The PDK used here is IHP SG13G2 with a modified .lib file: the timing, capacitance and power values were changed, while the .lef, .gds and wire RC files are unchanged. All results below are for the modified .lib, and differ from what the original PDK gives.

==> src/rtl/mem1_write_controller.sv <==
// mem1_write_controller: MEM1 write address/strobe generator for CONV1, CONV2, CONV3 and FCL1 output words
//   iCLK, iRSTn       clock, async active-low reset
//   iEN, iSTATE       sequencer enable and current layer state
//   iVALID, iDATA     serial layer output word
//   oADDR, oDATA, oWE registered MEM1 write port
//   oDONE             one-cycle pulse after the layer's last write has landed
module mem1_write_controller #(
  parameter int DATA_WIDTH  = 32,
  parameter int MEM1_OFFSET = 252
) (
  input  logic                  iCLK,
  input  logic                  iRSTn,
  input  logic                  iEN,
  input  logic [2:0]            iSTATE,
  input  logic                  iVALID,
  input  logic [DATA_WIDTH-1:0] iDATA,
  output logic [8:0]            oADDR,
  output logic [DATA_WIDTH-1:0] oDATA,
  output logic                  oWE,
  output logic                  oDONE
);
  typedef enum logic [1:0] {S_IDLE, S_WRITE, S_DONE} state_t;
  state_t state, nState;
  logic [2:0] stQ, nStQ;
  logic [8:0] base, nBase, count, nCount, cnt, nCnt, nAddr, mapBase, mapCount;
  logic [DATA_WIDTH-1:0] nData;
  logic isWr, accept, nWe, donePend, nDonePend;
  assign isWr = iSTATE >= 3'b010 && iSTATE <= 3'b101;
  // CONV2 and FCL1 (odd codes) live in the upper region
  assign mapBase = iSTATE[0] ? 9'(MEM1_OFFSET) : 9'd0;
  assign mapCount = iSTATE == 3'b010 ? 9'd252 : iSTATE == 3'b011 ? 9'd48 :
                    iSTATE == 3'b100 ? 9'd112 : 9'd12;
  // a state change in S_WRITE aborts, so it must also block the word
  assign accept = state == S_WRITE && iSTATE == stQ && iEN && iVALID;
  always_comb begin
    nState = state;
    nStQ = stQ;
    nBase = base;
    nCount = count;
    nCnt = cnt;
    nWe = accept;
    nAddr = accept ? base + cnt : oADDR;
    nData = accept ? iDATA : oDATA;
    nDonePend = 1'b0;
    case (state)
      S_IDLE:
        if (iEN && isWr) begin
          nState = S_WRITE;
          nStQ = iSTATE;
          nBase = mapBase;
          nCount = mapCount;
          nCnt = 9'd0;
        end
      S_WRITE:
        if (iSTATE != stQ) begin
          nState = S_IDLE;
          nCnt = 9'd0;
        end else if (accept) begin
          nCnt = cnt + 9'd1;
          if (cnt == count - 9'd1) begin
            nState = S_DONE;
            nDonePend = 1'b1;
          end
        end
      S_DONE:
        if (!iEN || iSTATE != stQ) nState = S_IDLE;
      default: nState = S_IDLE;
    endcase
  end
  // oDONE trails the final oWE by one cycle, so MEM1 already holds the word
  always_ff @(posedge iCLK or negedge iRSTn) begin
    if (!iRSTn) begin
      state <= S_IDLE;
      stQ <= 3'd0;
      base <= 9'd0;
      count <= 9'd0;
      cnt <= 9'd0;
      oADDR <= 9'd0;
      oDATA <= '0;
      oWE <= 1'b0;
      donePend <= 1'b0;
      oDONE <= 1'b0;
    end else begin
      state <= nState;
      stQ <= nStQ;
      base <= nBase;
      count <= nCount;
      cnt <= nCnt;
      oADDR <= nAddr;
      oDATA <= nData;
      oWE <= nWe;
      donePend <= nDonePend;
      oDONE <= donePend;
    end
  end
endmodule

==> config.mk <==
export PLATFORM = ihp-sg13g2
export DESIGN_NAME = mem1_write_controller
export DESIGN_NICKNAME = d
export VERILOG_FILES = /design/src/rtl/mem1_write_controller.sv
export SDC_FILE = /design/constraint.sdc
export NUM_CORES = 1
export LEC_CHECK = 0
export BUFFER_PORTS_ARGS = -buffer_cell sg13g2_buf_2
export CAP_MARGIN = 25
export CORE_MARGIN = 18
export CORE_UTILIZATION = 57
export CTS_CLUSTER_DIAMETER = 50
export DETAILED_ROUTE_END_ITERATION = 16
export HOLD_SLACK_MARGIN = 0.02
export LIB_FILES = /design/modified/sg13g2_stdcell_typ_1p20V_25C.lib
export PLACE_DENSITY = 0.87
export SYNTH_ARGS = -nofsm -noshare
export SYNTH_HDL_FRONTEND = slang
export SYNTH_SLANG_ARGS = --single-unit
==> constraint.sdc <==
create_clock -name iCLK -period 3.6 [get_ports iCLK]
set_input_delay 0.72 -clock iCLK [delete_from_list [all_inputs] [get_ports iCLK]]
set_output_delay 0.72 -clock iCLK [all_outputs]
set_load 0.05 [all_outputs]
==> ihp-sg13g2_excerpts/config.mk <==
# From ihp-sg13g2/config.mk (excerpt)
# A value set with ?= is a default, which the design's own settings replace.
export DONT_USE_CELLS += \
sg13g2_lgcp_1 \
sg13g2_sighold \
sg13g2_slgcp_1 \
sg13g2_dfrbp_2
export CORE_MARGIN ?= 17.5
export PLACE_DENSITY ?= 0.65
export MIN_ROUTING_LAYER    ?= Metal2
export MAX_ROUTING_LAYER    ?= Metal5
==> ihp-sg13g2_excerpts/tech.lef <==
# From ihp-sg13g2/lef/sg13g2_tech.lef (excerpt)
LAYER Metal2
  TYPE ROUTING ;
  DIRECTION VERTICAL ;
  PITCH 0.48 ;
  WIDTH 0.20 ;
END Metal2
LAYER Metal3
  TYPE ROUTING ;
  DIRECTION HORIZONTAL ;
  PITCH 0.42 ;
  WIDTH 0.20 ;
END Metal3
LAYER Metal4
  TYPE ROUTING ;
  DIRECTION VERTICAL ;
  PITCH 0.48 ;
  WIDTH 0.20 ;
END Metal4
LAYER Metal5
  TYPE ROUTING ;
  DIRECTION HORIZONTAL ;
  PITCH 0.42 ;
  WIDTH 0.20 ;
END Metal5
# From ihp-sg13g2/lef/sg13g2_stdcell.lef (excerpt)
SITE CoreSite
  CLASS CORE ;
  SIZE 0.48 BY 3.78 ;
END CoreSite
==> ihp-sg13g2_excerpts/setRC.tcl <==
# From ihp-sg13g2/setRC.tcl (excerpt)
# kohm/um and pF/um, for estimates until the routed wires are extracted.
set_layer_rc -layer Metal2 -resistance 2.53519E-03 -capacitance 1.69121E-04
set_layer_rc -layer Metal3 -resistance 1.54329E-03 -capacitance 1.82832E-04
set_layer_rc -layer Metal4 -resistance 6.31424E-04 -capacitance 1.66454E-04
set_layer_rc -layer Metal5 -resistance 6.84051E-04 -capacitance 8.57431E-05
set_wire_rc -signal -resistance 2.07259E-03 -capacitance 1.73072E-04
set_wire_rc -clock -resistance 2.48603E-03 -capacitance 1.44812E-04
==> ihp-sg13g2_excerpts/modified/cells.lib <==
/* Modified .lib (not the original IHP SG13G2 values) */
/* Excerpt of the modified library that the flow read. Cells: for some kinds of gate, the type with
   the most total area after synthesis (run 1). Some cells of the worst setup path after layout (run
   1) are included. Delay tables are given for some arcs of that path, cut to the rows and columns
   near its slews and loads. Where several tables fit an arc's edges, the slowest sets its delay;
   tables that set no delay on this path are left out. The other tables are samples, cut to their
   first index points. Other cells, attributes and tables are omitted. */
/* /design/modified/sg13g2_stdcell_typ_1p20V_25C.lib (modified) */
library (sg13g2_stdcell_typ_1p20V_25C) {
  delay_model : table_lookup;
  capacitive_load_unit (1,pf);
  leakage_power_unit : "1pW";
  time_unit : "1ns";
  voltage_unit : "1V";
  nom_voltage : 1.2;
  power_lut_template (POWER_7x7ds1) {
    variable_1 : input_transition_time;
    variable_2 : total_output_net_capacitance;
  }
  lu_table_template (TIMING_DELAY_7x7ds1) {
    variable_1 : input_net_transition;
    variable_2 : total_output_net_capacitance;
  }
  power_lut_template (passive_POWER_7x1ds1) {
    variable_1 : input_transition_time;
  }
  cell (sg13g2_a21oi_1) {
    area : 9.072;
    cell_leakage_power : 176.295;
    pin (Y) {
      direction : "output";
      function : "!((A1*A2)+B1)";
      timing () {
        related_pin : "A1";
        timing_sense : negative_unate;
        timing_type : combinational;
        cell_rise (TIMING_DELAY_7x7ds1) {
          index_1 ("0.0186, 0.0966, 0.174");
          index_2 ("0.001, 0.0234, 0.039");
          values ( \
            "0.0487866, 0.185851, 0.279485", \
            "0.0755537, 0.219608, 0.313684", \
            "0.0902061, 0.24799, 0.343262" \
          );
        }
      }
    }
    pin (A1) {
      direction : "input";
      capacitance : 0.00403865;
    }
    pin (A2) {
      direction : "input";
      capacitance : 0.00408632;
    }
    pin (B1) {
      direction : "input";
      capacitance : 0.00385691;
    }
  }
  cell (sg13g2_and2_1) {
    area : 9.072;
    cell_leakage_power : 205.039;
    pin (X) {
      direction : "output";
      function : "(A*B)";
    }
    pin (A) {
      direction : "input";
      capacitance : 0.00292394;
    }
    pin (B) {
      direction : "input";
      capacitance : 0.00291654;
    }
  }
  cell (sg13g2_and4_2) {
    area : 16.3296;
    pin (X) {
      direction : "output";
      function : "(A*B*C*D)";
      timing () {
        related_pin : "B";
        timing_sense : positive_unate;
        timing_type : combinational;
        cell_rise (TIMING_DELAY_7x7ds1) {
          index_1 ("0.0966, 0.174");
          index_2 ("0.001, 0.0468");
          values ( \
            "0.216659, 0.332018", \
            "0.247146, 0.363811" \
          );
        }
      }
    }
    pin (A) {
      direction : "input";
      capacitance : 0.00272972;
    }
    pin (B) {
      direction : "input";
      capacitance : 0.00286647;
    }
    pin (C) {
      direction : "input";
      capacitance : 0.00286395;
    }
    pin (D) {
      direction : "input";
      capacitance : 0.00287166;
    }
  }
  cell (sg13g2_buf_2) {
    area : 9.072;
    pin (X) {
      direction : "output";
      function : "A";
      timing () {
        related_pin : "A";
        timing_sense : positive_unate;
        timing_type : combinational;
        cell_rise (TIMING_DELAY_7x7ds1) {
          index_1 ("0.0186, 0.0966, 0.174");
          index_2 ("0.001, 0.0468");
          values ( \
            "0.0622358, 0.140084", \
            "0.103794, 0.182843", \
            "0.130684, 0.211376" \
          );
        }
      }
    }
    pin (A) {
      direction : "input";
      capacitance : 0.00235733;
    }
  }
  cell (sg13g2_buf_8) {
    area : 23.5872;
    cell_leakage_power : 1108.3;
    pin (X) {
      direction : "output";
      function : "A";
    }
    pin (A) {
      direction : "input";
      capacitance : 0.0077092;
    }
  }
  cell (sg13g2_dfrbpq_1) {
    area : 48.9888;
    cell_leakage_power : 975.086;
    pin (Q) {
      direction : "output";
      function : "IQ";
      timing () {
        related_pin : "CLK";
        timing_sense : non_unate;
        timing_type : rising_edge;
        cell_rise (TIMING_DELAY_7x7ds1) {
          index_1 ("0.0186, 0.0966, 0.174");
          index_2 ("0.001, 0.0234, 0.039");
          values ( \
            "0.178196, 0.252574, 0.301954", \
            "0.221027, 0.29606, 0.345573", \
            "0.250289, 0.325185, 0.374685" \
          );
        }
      }
    }
    pin (CLK) {
      direction : "input";
      capacitance : 0.00312974;
      internal_power () {
        rise_power (passive_POWER_7x1ds1) {
          index_1 ("0.0186, 0.0966, 0.174");
          values ( \
            "0.0127038, 0.0122596, 0.0122899" \
          );
        }
      }
    }
    pin (D) {
      direction : "input";
      capacitance : 0.00160417;
    }
    pin (RESET_B) {
      direction : "input";
      capacitance : 0.00574793;
    }
    ff (IQ,IQN) {
      clear : "RESET_B'";
      clocked_on : "CLK";
      next_state : "D";
    }
  }
  cell (sg13g2_inv_1) {
    area : 5.4432;
    cell_leakage_power : 98.915;
    pin (Y) {
      direction : "output";
      function : "!(A)";
    }
    pin (A) {
      direction : "input";
      capacitance : 0.00298215;
    }
  }
  cell (sg13g2_inv_2) {
    area : 7.2576;
    pin (Y) {
      direction : "output";
      function : "!(A)";
      timing () {
        related_pin : "A";
        timing_sense : negative_unate;
        timing_type : combinational;
        cell_rise (TIMING_DELAY_7x7ds1) {
          index_1 ("0.0966, 0.174, 0.3294, 0.6408");
          index_2 ("0.001, 0.0468");
          values ( \
            "0.0299605, 0.112777", \
            "0.0367806, 0.142493", \
            "0.0449221, 0.188757", \
            "0.0540792, 0.255482" \
          );
        }
      }
    }
    pin (A) {
      direction : "input";
      capacitance : 0.00590188;
    }
  }
  cell (sg13g2_mux2_1) {
    area : 18.144;
    cell_leakage_power : 408.923;
    pin (X) {
      direction : "output";
      function : "(!S*A0)+(S*A1)";
      timing () {
        related_pin : "S";
        timing_sense : negative_unate;
        timing_type : combinational;
        when : "(A0 * !A1)";
        cell_fall (TIMING_DELAY_7x7ds1) {
          index_1 ("0.0966, 0.174, 0.3294");
          index_2 ("0.001, 0.0234");
          values ( \
            "0.127274, 0.176118", \
            "0.143017, 0.191773", \
            "0.165599, 0.214425" \
          );
        }
      }
      internal_power () {
        related_pin : "S";
        rise_power (POWER_7x7ds1) {
          index_1 ("0.0186, 0.0966");
          index_2 ("0.001, 0.0234");
          values ( \
            "0.0108921, 0.0113488", \
            "0.0107825, 0.0112161" \
          );
        }
      }
    }
    pin (A0) {
      direction : "input";
      capacitance : 0.00380935;
    }
    pin (A1) {
      direction : "input";
      capacitance : 0.00395192;
    }
    pin (S) {
      direction : "input";
      capacitance : 0.00691892;
    }
  }
  cell (sg13g2_nand2b_1) {
    area : 9.072;
    pin (Y) {
      direction : "output";
      function : "!(!A_N*B)";
      timing () {
        related_pin : "B";
        timing_sense : negative_unate;
        timing_type : combinational;
        cell_fall (TIMING_DELAY_7x7ds1) {
          index_1 ("0.0186, 0.0966, 0.174");
          index_2 ("0.0234, 0.039, 0.0648");
          values ( \
            "0.10733, 0.159134, 0.244663", \
            "0.136052, 0.188606, 0.274489", \
            "0.161053, 0.216225, 0.303313" \
          );
        }
      }
    }
    pin (A_N) {
      direction : "input";
      capacitance : 0.00217491;
    }
    pin (B) {
      direction : "input";
      capacitance : 0.00293461;
    }
  }
  cell (sg13g2_nand4_1) {
    area : 10.8864;
    cell_leakage_power : 174.902;
    pin (Y) {
      direction : "output";
      function : "!(A*B*C*D)";
    }
    pin (A) {
      direction : "input";
      capacitance : 0.0027849;
    }
    pin (B) {
      direction : "input";
      capacitance : 0.00292003;
    }
    pin (C) {
      direction : "input";
      capacitance : 0.0029382;
    }
    pin (D) {
      direction : "input";
      capacitance : 0.00290936;
    }
  }
  cell (sg13g2_nor2_1) {
    area : 7.2576;
    cell_leakage_power : 139.311;
    pin (Y) {
      direction : "output";
      function : "!(A+B)";
      timing () {
        related_pin : "A";
        timing_sense : negative_unate;
        timing_type : combinational;
        cell_rise (TIMING_DELAY_7x7ds1) {
          index_1 ("0.0186, 0.0966");
          index_2 ("0.001, 0.0234, 0.039");
          values ( \
            "0.0293635, 0.121042, 0.183887", \
            "0.0459274, 0.142828, 0.205885" \
          );
        }
      }
    }
    pin (A) {
      direction : "input";
      capacitance : 0.0035576;
    }
    pin (B) {
      direction : "input";
      capacitance : 0.0034153;
    }
  }
  cell (sg13g2_o21ai_1) {
    area : 9.072;
    cell_leakage_power : 203.89;
    pin (Y) {
      direction : "output";
      function : "!((A1+A2)*B1)";
      timing () {
        related_pin : "A1";
        timing_sense : negative_unate;
        timing_type : combinational;
        cell_rise (TIMING_DELAY_7x7ds1) {
          index_1 ("0.0186, 0.0966, 0.174");
          index_2 ("0.001, 0.0234");
          values ( \
            "0.0701836, 0.234808", \
            "0.100116, 0.268834", \
            "0.119578, 0.297953" \
          );
        }
      }
    }
    pin (A1) {
      direction : "input";
      capacitance : 0.00337155;
    }
    pin (A2) {
      direction : "input";
      capacitance : 0.0033406;
    }
    pin (B1) {
      direction : "input";
      capacitance : 0.00320963;
    }
  }
  cell (sg13g2_or3_2) {
    area : 14.5152;
    cell_leakage_power : 274.32;
    pin (X) {
      direction : "output";
      function : "(A+B+C)";
      timing () {
        related_pin : "A";
        timing_sense : positive_unate;
        timing_type : combinational;
        cell_rise (TIMING_DELAY_7x7ds1) {
          index_1 ("0.0186, 0.0966");
          index_2 ("0.001, 0.0468, 0.078");
          values ( \
            "0.0759581, 0.151089, 0.195894", \
            "0.12061, 0.196461, 0.241137" \
          );
        }
      }
    }
    pin (A) {
      direction : "input";
      capacitance : 0.00289597;
    }
    pin (B) {
      direction : "input";
      capacitance : 0.00282412;
    }
    pin (C) {
      direction : "input";
      capacitance : 0.00268432;
    }
  }
  cell (sg13g2_xnor2_1) {
    area : 14.5152;
    cell_leakage_power : 249.302;
    pin (Y) {
      direction : "output";
      function : "!(A^B)";
      timing () {
        related_pin : "A";
        timing_sense : non_unate;
        timing_type : combinational;
        cell_rise (TIMING_DELAY_7x7ds1) {
          index_1 ("0.0186, 0.0966");
          index_2 ("0.001, 0.0234");
          values ( \
            "0.0511323, 0.17523", \
            "0.0770215, 0.205468" \
          );
        }
      }
      internal_power () {
        related_pin : "B";
        rise_power (POWER_7x7ds1) {
          index_1 ("0.0186, 0.0966");
          index_2 ("0.001, 0.0234");
          values ( \
            "0.0103411, 0.0102981", \
            "0.00990271, 0.0101077" \
          );
        }
      }
    }
    pin (A) {
      direction : "input";
      capacitance : 0.00618397;
    }
    pin (B) {
      direction : "input";
      capacitance : 0.00559714;
    }
  }
}
The following results are with the modified .lib, not the original.
Word-level counts from Yosys, hierarchy flattened
Index checks and enable logic that the tools add are counted.
Word-level totals
  output and inout port bits: 43
  input bits: 39
  register bits after elaboration: 76
Operators by class
  add/sub/neg operators: 3
  multiplexer cells: 18
  order comparisons: 2
  reduce and logical (&&, ||, !) cells: 12
  eq/ne operators: 12
Operators by type and width (number)
  $mux W9: 3
  $pmux W9 S2: 1
  $mux W8: 2
  $mux W7: 2
  $mux W2: 5
  $add A9 B1 Y9 const B: 1
  $add A9 B9 Y9: 1
  $eq A9 B9 Y1: 1
  $sub A9 B1 Y9 const B: 1
  $eq A3 B2 Y1 const B: 2
  $pmux W2 S3: 1
  $logic_and A1 B1 Y1: 5
  $mux W1: 4
  $ne A2 B2 Y1 const B: 2
  $reduce_and A4 Y1: 1
  $eq A3 B3 Y1: 1
  $eq A3 B3 Y1 const B: 1
  $ge A3 B2 Y1 const B: 1
  $le A3 B3 Y1 const B: 1
  $ne A3 B1 Y1 const B: 1
  $ne A3 B2 Y1 const B: 1
  $ne A3 B3 Y1: 1
  $reduce_and A3 Y1: 1
  $eq A2 B1 Y1 const B: 1
  6 further kinds: 6

Longest topological paths before layout
Gate-level depths: netlist (run 1).
  word-level depth: 7
  gate-level depth with buffers: 9

Worst setup path before layout (run 1)
OpenSTA, ideal clock, no wires.
  path kind: input to register
  start point: in iSTATE[0]
  end point: reg cnt[3]
  path slack: 1.830 ns
  stages: 7
  arrival: 1.638 ns
  library setup time: 0.132 ns
  required time: 3.468 ns
  path through: buf_8 -> xnor2_1 -> and4_2 -> a221oi_1 -> buf_8 -> nand3_1 -> mux2_1
On the way
  longest elaborated chain between the ends: 6
  elaborated cells on any way between the ends: 14
  those cells by class: order compare: 2; eq/ne: 4; mux: 2; reduce/logical: 6
RTL lines
  from (decl): line 14  | input logic [2:0] iSTATE,
  branches (longest 6 deep; another with $ge A3 B2 Y1)
  to (signal assigned): line 88  | cnt <= nCnt;
  to (decl): line 25  | logic [8:0] base, nBase, count, nCount, cnt, nCnt, nAddr, mapBase, mapCount;
Several ways; the timed one is not identified.
A chain may end at the register's enable or synchronous reset.

Worst setup path after layout (run 1)
  start point: in iSTATE[0]
  end point: reg oDATA[7]
On the way
  longest elaborated chain between the ends: 4
RTL lines
  $eq A3 B3 Y1: line 34  | assign accept = state == S_WRITE && iSTATE == stQ && iEN && iVALID;
  $logic_and A1 B1 Y1 (3 in a row): line 34
  to (signal assigned): line 90  | oDATA <= nData;
  to (decl): line 18  | output logic [DATA_WIDTH-1:0] oDATA,
Every way passes these cells.

The excerpt's cells in the synthesized netlist (run 1)
Instances and area
  dfrbpq_1: number 62, area 3037.3 um2
  mux2_1: number 42, area 762.0 um2
  xnor2_1: number 10, area 145.2 um2
  buf_8: number 6, area 141.5 um2
  o21ai_1: number 11, area 99.8 um2
  nand4_1: number 9, area 98.0 um2
  a21oi_1: number 9, area 81.6 um2
  nor2_1: number 10, area 72.6 um2
  inv_1: number 13, area 70.8 um2
  nand2b_1: number 6, area 54.4 um2
  and2_1: number 5, area 45.4 um2
  and4_2: number 1, area 16.3 um2
  or3_2: number 1, area 14.5 um2
  inv_2: number 1, area 7.3 um2
  other types (16): number 51, area 560.6 um2
  total: number 237, area 5207.3 um2

Slew, load and delay along the final worst setup path (run 1)
Extracted parasitics: loads include the wires, and delays are computed at the effective capacitance, not at the whole load.
Launch
  path kind: input to register
  arrival at the input port: 0.7200 ns
Arc by arc
  buf_2: pins A to X, edge in and out rise to rise, input wire delay 0.0000 ns, input transition 0.0001 ns, fanout 6, output load 0.0346 pF, cell delay 0.1090 ns
  xnor2_1: pins A to Y, edge in and out rise to rise, input wire delay 0.0004 ns, input transition 0.0876 ns, fanout 3, output load 0.0112 pF, cell delay 0.1321 ns
  and4_2: pins B to X, edge in and out rise to rise, input wire delay 0.0001 ns, input transition 0.1336 ns, fanout 3, output load 0.0138 pF, cell delay 0.2635 ns
  nand2b_1: pins B to Y, edge in and out rise to fall, input wire delay 0.0002 ns, input transition 0.0716 ns, fanout 6, output load 0.0409 pF, cell delay 0.1850 ns
  inv_2: pins A to Y, edge in and out fall to rise, input wire delay 0.0008 ns, input transition 0.1942 ns, fanout 7, output load 0.0334 pF, cell delay 0.1156 ns
  buf_2: pins A to X, edge in and out rise to rise, input wire delay 0.0005 ns, input transition 0.0996 ns, fanout 8, output load 0.0319 pF, cell delay 0.1580 ns
  buf_1: pins A to X, edge in and out rise to rise, input wire delay 0.0005 ns, input transition 0.0838 ns, fanout 5, output load 0.0314 pF, cell delay 0.1840 ns
  buf_1: pins A to X, edge in and out rise to rise, input wire delay 0.0003 ns, input transition 0.1482 ns, fanout 8, output load 0.0598 pF, cell delay 0.2940 ns
  mux2_1: pins S to X, edge in and out rise to fall, input wire delay 0.0002 ns, input transition 0.2746 ns, fanout 1, output load 0.0060 pF, cell delay 0.1685 ns
At the end point
  arrival: 2.3328 ns
  required time: 3.8231 ns
  path slack: 1.4903 ns

The following results are with the modified .lib, not the original.
==> results of run 1 <==
flip-flops by register name (all words and copies together), names as in the netlist:
name,flops
oADDR,9
oWE,1
state,2
oDATA,32
count,4
cnt,9
donePend,1
oDONE,1
stQ,3
cell families after synthesis:
logic type      count (synthesis)
compound gates                 31
xor+xnor                       11
buf+inv                        27
flops                          62
mux                            44
simple gates                   62
layer usage:
layer | GRT usage | vias to the layer above | part of all wire
Metal3 | 0.124 | 55 | 0.44
Metal1 | - | 1092 | -
Metal2 | 0.217 | 967 | 0.53
Metal5 | 0 | - | 0
Metal4 | 0.00110 | 0 | 0.029
layout make-up:
| cell class | count | area [µm²] |
|---|---|---|
| clock buffer | 19 | 421 |
| fill | 401 | 2720 |
| inverter | 14 | 78.0 |
| multi-input combinational | 148 | 1860 |
| sequential | 62 | 3040 |
| timing repair buffer | 98 | 864 |
where the power goes:
part	switching, mW	total [mW]	internal (mW)
clock	0.195	0.610	0.414
sequential	0.0920	1.49	1.39
combinational	0.428	0.683	0.255
total	0.715	2.78	2.06
through the flow:
stage	power, mW	setup WS (ps)	cell area, µm²	std cells
detailed placement	2.18	1120	5840	322
global placement	2.16	1220	5840	322
finish	2.78	1490	6260	341
CTS	2.80	1500	6260	341
floorplan	1.96	1830	5210	237
global route	2.87	1370	6260	341
worst register-to-register path, stage by stage, from the launching register on:
cell and delay, ps:
dfrbpq_1 320, xnor2_1 160, and4_2 260, nand2b_1 190, inv_2 120, buf_2 160, buf_1 180, buf_1 290
mux2_1 170
cells in the final DEF, fill, tap and decap left out, types with 3 or more instances in the layout:
cell      count
nor2b_1       3
inv_1        13
buf_4         3
nand2b_1      6
a21o_1        4
dfrbpq_1     62
buf_8        16
nand4_1       9
nand2_1      10
mux2_1       42
xnor2_1      10
a21oi_1       9
nor3_1        5
nand3_1       5
buf_2        84
buf_1        14
and2_1        5
a221oi_1      5
nor2_1       10
o21ai_1      11
worst max-delay path by stage:
stage | endpoint | slack, ps | startpoint
after detailed placement | oDATA[7] | 1120 | iSTATE[0]
after global placement | oDATA[6] | 1220 | iSTATE[0]
after CTS | oDATA[7] | 1500 | iSTATE[0]
after floorplan | cnt[3] | 1830 | iSTATE[0]
final | oDATA[7] | 1490 | iSTATE[0]
after global routing | oDATA[7] | 1370 | iSTATE[0]
==> impl_metrics.csv, run 1 <==
group,metric,value,unit
run_status,status,"finished, violations left",
run_status,violations,"fanout limit",
yosys,yosysSeqAreaShare,0.583,
drt,dr.pass1.iters,4,
grt,grt_max_degree,17,
setup_path,r2r-start,"stQ[0]",
cells_and_area,postLayoutCoreUtil,0.697,
yosys,synth_xor_area_frac,0.0307,
yosys,synth_cell_types,30,
yosys,synth_cells,237,
job,maxCapViolations,0,
setup_path,rrSetupSlack,1610,ps
drt,ant_nets,0,
setup_path,cp_cell_sequence,"buf_2 -> xnor2_1 -> and4_2 -> nand2b_1 -> inv_2 -> buf_2 -> buf_1 -> buf_1 -> mux2_1",
placed_design,gp_congestion,0.567,
hold_path,min_path_type,"flip-flop to flip-flop",
timing,fmax,474,MHz
grt,grt_usage,0.0824,
cells_and_area,layout-drive-gt1-share,0.317,
yosys,yosysTopAreaCell,"dfrbpq_1",
cells_and_area,fin_nets,380,
clock_network,clockBufferDepth,2,
clock_network,cts_resized,0,
yosys,synth-simple-area-share,0.110,
timing,finalSetupTns,0,ps
yosys,synth_top_cell_area_share,0.583,
setup_path,crit_type,"input pin to flip-flop",
drt,drc,0,
hold_path,hold_start,"donePend",
setup_path,critPathMaxStageDelay,290,ps
pwr,pwr_density_cell,444,nW/µm²
die,core_area,8980,µm²
clock_network,clk_latency,360,ps
placed_design,io_buffers,81,
drt,wl,9870,µm
setup_path,r2r_end,"oDATA[7]",
timing,min_period,2110,ps
die,die_w,132,µm
setup_path,rr_worst_depth,8,
timing,slew_violations,0,
grt,grt_pass1_vias,2194,
yosys,synth_ff_type,"dfrbpq_1",
yosys,ys_ff_latch,62,
timing,tightest_slew,390,ps
timing,fin_skew,3.83,ps
clock_network,cts_buffers,17,
setup_path,cp_num_buf_inv,5,
timing,min_period_over_period,0.586,
clock_network,post-cts-setup-buffer-count,0,
die,dieArea,17300,µm²
timing,rsz0062_at_grt,"false",
grt,grt_pass1_wl,15400,µm
die,ios,82,
pwr,irDropWorstVdd,3.50,mV
timing,hold_viol_final,0,
cells_and_area,syn_to_final_growth,20.3,%
timing,fin_hold_ws,222,ps
die,rows,25,
clock_network,clkTransAtPathRegs,30,ps
setup_path,crit_family,"buffers and inverters",
yosys,synth_comb_area_leader,"multiplexers",
clock_network,cts_root_buf,"buf_4",
yosys,synth_compound_area_frac,0.0627,
die,n_tap_cell,0,
drt,vias_per_cell,6.20,
cells_and_area,antenna_cells,0,
setup_path,cp_slowest_cell,"buf_1",
pwr,p_leak,424,nW
yosys,avgSynthCellArea,22.0,µm²
timing,maxSlewHeadroom,0.844,
placed_design,dp_hpwl,7290,µm
clock_network,cts_tree,"done",
drt,drt-metal2-wl,5270,µm
drt,vias,2114,
yosys,synthMuxAreaShare,0.154,
die,start_util,0.580,
yosys,yosysWarnings,1,
grt,grt_antenna_before_repair,0,
yosys,netlist_area,5210,µm²
clock_network,holdBufCountCts,0,
setup_path,crit_path_max_fanout,8,
hold_path,hold_path_depth,0,
setup_path,crit_path_end_kind,"flip-flop",
die,die_h,132,µm
clock_network,cts_sinks,62,
yosys,synth_nets,276,
drt,wl_metal3,4320,µm
setup_path,worstPathRequired,3820,ps
drt,drtIter0Drc,151,
drt,wl_metal4,288,µm
yosys,synth_area_leaders,"dfrbpq_1 (58%), mux2_1 (15%), xnor2_1 (2.8%)",
yosys,yosys-top-cells-count,"dfrbpq_1 (62), mux2_1 (42), inv_1 (13)",
setup_path,cp_num_cells,9,
grt,gr-total-overflow,0,
clock_network,ctsHtreeMaxLevel,4,
yosys,synth_most_common_cell,"dfrbpq_1",
drt,avgRoutedWirePerCell,28.9,µm
timing,setup_viol,0,
timing,drv_fanout,1,
hold_path,worstHoldEndpoint,"oDONE",
setup_path,worst-endpoint-arrival,2330,ps
setup_path,start_kind,"input pin",
Note: power is estimated with default switching activity, not from simulation.
==> inputs of run 2 (changes only) <==
--- a/config.mk
+++ b/config.mk
@@ -5,15 +5,16 @@
 export SDC_FILE = /design/constraint.sdc
 export NUM_CORES = 1
 export LEC_CHECK = 0
+export ABC_AREA = 1
 export BUFFER_PORTS_ARGS = -buffer_cell sg13g2_buf_2
 export CAP_MARGIN = 25
 export CORE_MARGIN = 18
-export CORE_UTILIZATION = 57
+export CORE_UTILIZATION = 48
 export CTS_CLUSTER_DIAMETER = 50
 export DETAILED_ROUTE_END_ITERATION = 16
 export HOLD_SLACK_MARGIN = 0.02
 export LIB_FILES = /design/modified/sg13g2_stdcell_typ_1p20V_25C.lib
-export PLACE_DENSITY = 0.87
+export PLACE_DENSITY = 0.78
 export SYNTH_ARGS = -nofsm -noshare
 export SYNTH_HDL_FRONTEND = slang
 export SYNTH_SLANG_ARGS = --single-unit
==> constraint.sdc (replaced) <==
create_clock -name iCLK -period 1.7 [get_ports iCLK]
set_input_delay 0.34 -clock iCLK [delete_from_list [all_inputs] [get_ports iCLK]]
set_output_delay 0.34 -clock iCLK [all_outputs]
set_load 0.05 [all_outputs]
The following results are with the modified .lib, not the original.
==> run 2 against run 1 <==
The run still ends with fanout limit unresolved. Synthesized cell count up 20%. Clock skew shrank 0.74 ps. Synthesized area grew 1.7%. Critical path depth shrank 1. Core utilization is 9.5 points lower. Total power rose by 76%. Non-clock buffer count is 5 higher. Final cell count rose by 16%. Sequential cell count unchanged. Combinational power grew 26%. Highest routed layer unchanged.
==> impl_metrics.csv, run 2 <==
group,metric,value,unit
run_status,status,"finished, violations left",
run_status,violations,"fanout limit",
setup_path,crit_path_max_fanout,8,
yosys,synthMuxAreaShare,0.120,
pwr,p_leak,619,nW
grt,grt_pass1_wl,14700,µm
placed_design,dp_hpwl,7400,µm
drt,ant_nets,0,
drt,wl_metal3,4450,µm
placed_design,placed_area,6010,µm²
pwr,p_total,4.89,mW
clock_network,clkTransAtPathRegs,40,ps
timing,fin_ws,400,ps
grt,gr-total-overflow,0,
setup_path,endpoint,"oDATA[14]",
clock_network,holdBufCountCts,0,
cells_and_area,nFillCells,554,
drt,drt-metal2-wl,4920,µm
timing,drv_fanout,1,
placed_design,dp_cells,376,
clock_network,clk_latency,350,ps
setup_path,start_kind,"flip-flop",
yosys,synth_comb_area_leader,"simple AND/OR/NAND/NOR gates",
clock_network,cts_tree,"done",
drt,drc,0,
cells_and_area,top_register,"oDATA",
yosys,synth_nets,324,
pwr,irDropWorstVdd,8.21,mV
clock_network,cts_root_buf,"buf_4",
timing,min_period_over_period,0.765,
yosys,synth_xor_area_frac,0.0247,
setup_path,r2r-start,"stQ[0]",
yosys,synth_cells,285,
die,rows,27,
yosys,yosys-top-cells-count,"dfrbpq_1 (62), nand2_1 (53), nor2_1 (41)",
hold_path,hold_path_depth,2,
die,ios,82,
clock_network,cts_buffers,17,
timing,maxSlewHeadroom,0.893,
placed_design,dp_slack,330,ps
timing,tightest_slew,268,ps
cells_and_area,final_area,6430,µm²
cells_and_area,antenna_cells,0,
die,core_area,10700,µm²
drt,dr.pass1.iters,4,
cells_and_area,syn_to_final_growth,21.4,%
cells_and_area,ff_latch_area,3040,µm²
yosys,yosysWarnings,1,
setup_path,r2r_end,"oDATA[14]",
cells_and_area,layout-drive-gt1-share,0.271,
yosys,avgSynthCellArea,18.6,µm²
cells_and_area,postLayoutCoreUtil,0.602,
setup_path,rr_worst_depth,8,
die,dieArea,19900,µm²
timing,fin_hold_ws,167,ps
timing,rsz0062_at_grt,"false",
timing,fmax,769,MHz
timing,slew_violations,0,
timing,fin_skew,3.08,ps
cells_and_area,fin_nets,434,
setup_path,crit_path_start,"stQ[0]",
die,n_tap_cell,0,
hold_path,min_path_type,"input pin to flip-flop",
timing,hold_viol_final,0,
drt,avgRoutedWirePerCell,23.9,µm
timing,setup_viol,0,
cells_and_area,fin_cells,395,
timing,min_period,1300,ps
setup_path,worstPathRequired,1920,ps
grt,grt_pass1_vias,2266,
setup_path,crit_path_end_kind,"flip-flop",
drt,vias,2179,
yosys,synth_area_leaders,"dfrbpq_1 (57%), mux2_1 (12%), nand2_1 (7.3%)",
timing,finalSetupTns,0,ps
yosys,synth_most_common_cell,"dfrbpq_1",
cells_and_area,reg_top3,"oDATA (32), cnt (9), oADDR (9)",
setup_path,crit_type,"flip-flop to flip-flop",
cells_and_area,largest_register_ffs,32,
clock_network,cts_sinks,62,
yosys,netlist_area,5300,µm²
yosys,synth-simple-area-share,0.198,
drt,wl,9460,µm
yosys,synth_compound_area_frac,0.0277,
grt,grt_usage,0.0668,
cells_and_area,final_common_cell,"buf_2",
clock_network,post-cts-setup-buffer-count,0,
pwr,pwr_density_cell,760,nW/µm²
yosys,ys_ff_latch,62,
drt,wl_metal4,88,µm
clock_network,cts_resized,0,
die,die_w,141,µm
die,start_util,0.496,
yosys,synth_top_cell_area_share,0.573,
yosys,synth_ff_type,"dfrbpq_1",
cells_and_area,multi_input_area,1960,µm²
clock_network,clockBufferDepth,2,
yosys,yosysSeqAreaShare,0.573,
placed_design,gp_congestion,0.465,
drt,vias_per_cell,5.52,
yosys,yosysTopAreaCell,"dfrbpq_1",
cells_and_area,layout_common_cells,"buf_2 (85), dfrbpq_1 (62), nand2_1 (53), nor2_1 (41), mux2_1 (35)",
yosys,synth_cell_types,23,
grt,grt_antenna_before_repair,0,
drt,drtIter0Drc,81,
clock_network,ctsHtreeMaxLevel,4,
setup_path,worst-endpoint-arrival,1520,ps
die,die_h,141,µm
grt,grt_max_degree,17,
job,maxCapViolations,0,
placed_design,io_buffers,81,
setup_path,rrSetupSlack,400,ps
run 2: cell types whose count changed in the layout (fill, tap and decap cells not counted), moves of 3 or more:
| cell | change |
|---|---|
| and2_1 | -4 |
| nand3_1 | +7 |
| mux2_1 | -7 |
| nand4_1 | -6 |
| o21ai_1 | -3 |
| a21oi_1 | -5 |
| inv_1 | +6 |
| a221oi_1 | -5 |
| nand2_1 | +43 |
| buf_1 | +3 |
| nor2_1 | +31 |
run 2: worst min-delay path by stage:
stage | startpoint | endpoint | slack (ps)
after floorplan | donePend | oDONE | 210
after global placement | donePend | oDONE | 210
after detailed placement | donePend | oDONE | 210
after CTS | iDATA[22] | oDATA[22] | 150
after global routing | iDATA[30] | oDATA[30] | 130
final | iDATA[22] | oDATA[22] | 170
run 2: critical path: stages, from the launching register on:
cell      delay [ps]
dfrbpq_1         310
inv_1             80
nor2_1            50
nor2_1            30
nor2_2            50
nand4_1          100
buf_1            210
buf_2            220
mux2_1           130
run 2: where the power goes:
part	switching [mW]	internal, mW
combinational	0.536	0.325
clock	0.399	0.876
sequential	0.102	2.65
run 2: kinds of logic (layout without fill, tap and decap cells):
family                    count (synthesis)  after routing
muxes                                    35             35
xor gates and xnor gates                  9              9
and+or+nand+nor                         133            133
DFF                                      62             62
buffers and inverters                    31            141
AOI/OAI and AO/OA                        15             15
run 2: final cells by class:
class	instances	share of cell area
sequential	62	0.472
multi-input combinational	192	0.305
timing repair buffer	103	0.141
clock buffer	19	0.0654
inverter	19	0.0161
run 2: routing by layer:
metal / part of all wire / GRT usage / vias to the layer above
Metal1: - / - / 1198
Metal4: 0.0093 / 0 / 0
Metal5: 0 / 0 / -
Metal3: 0.47 / 0.112 / 19
Metal2: 0.52 / 0.161 / 962
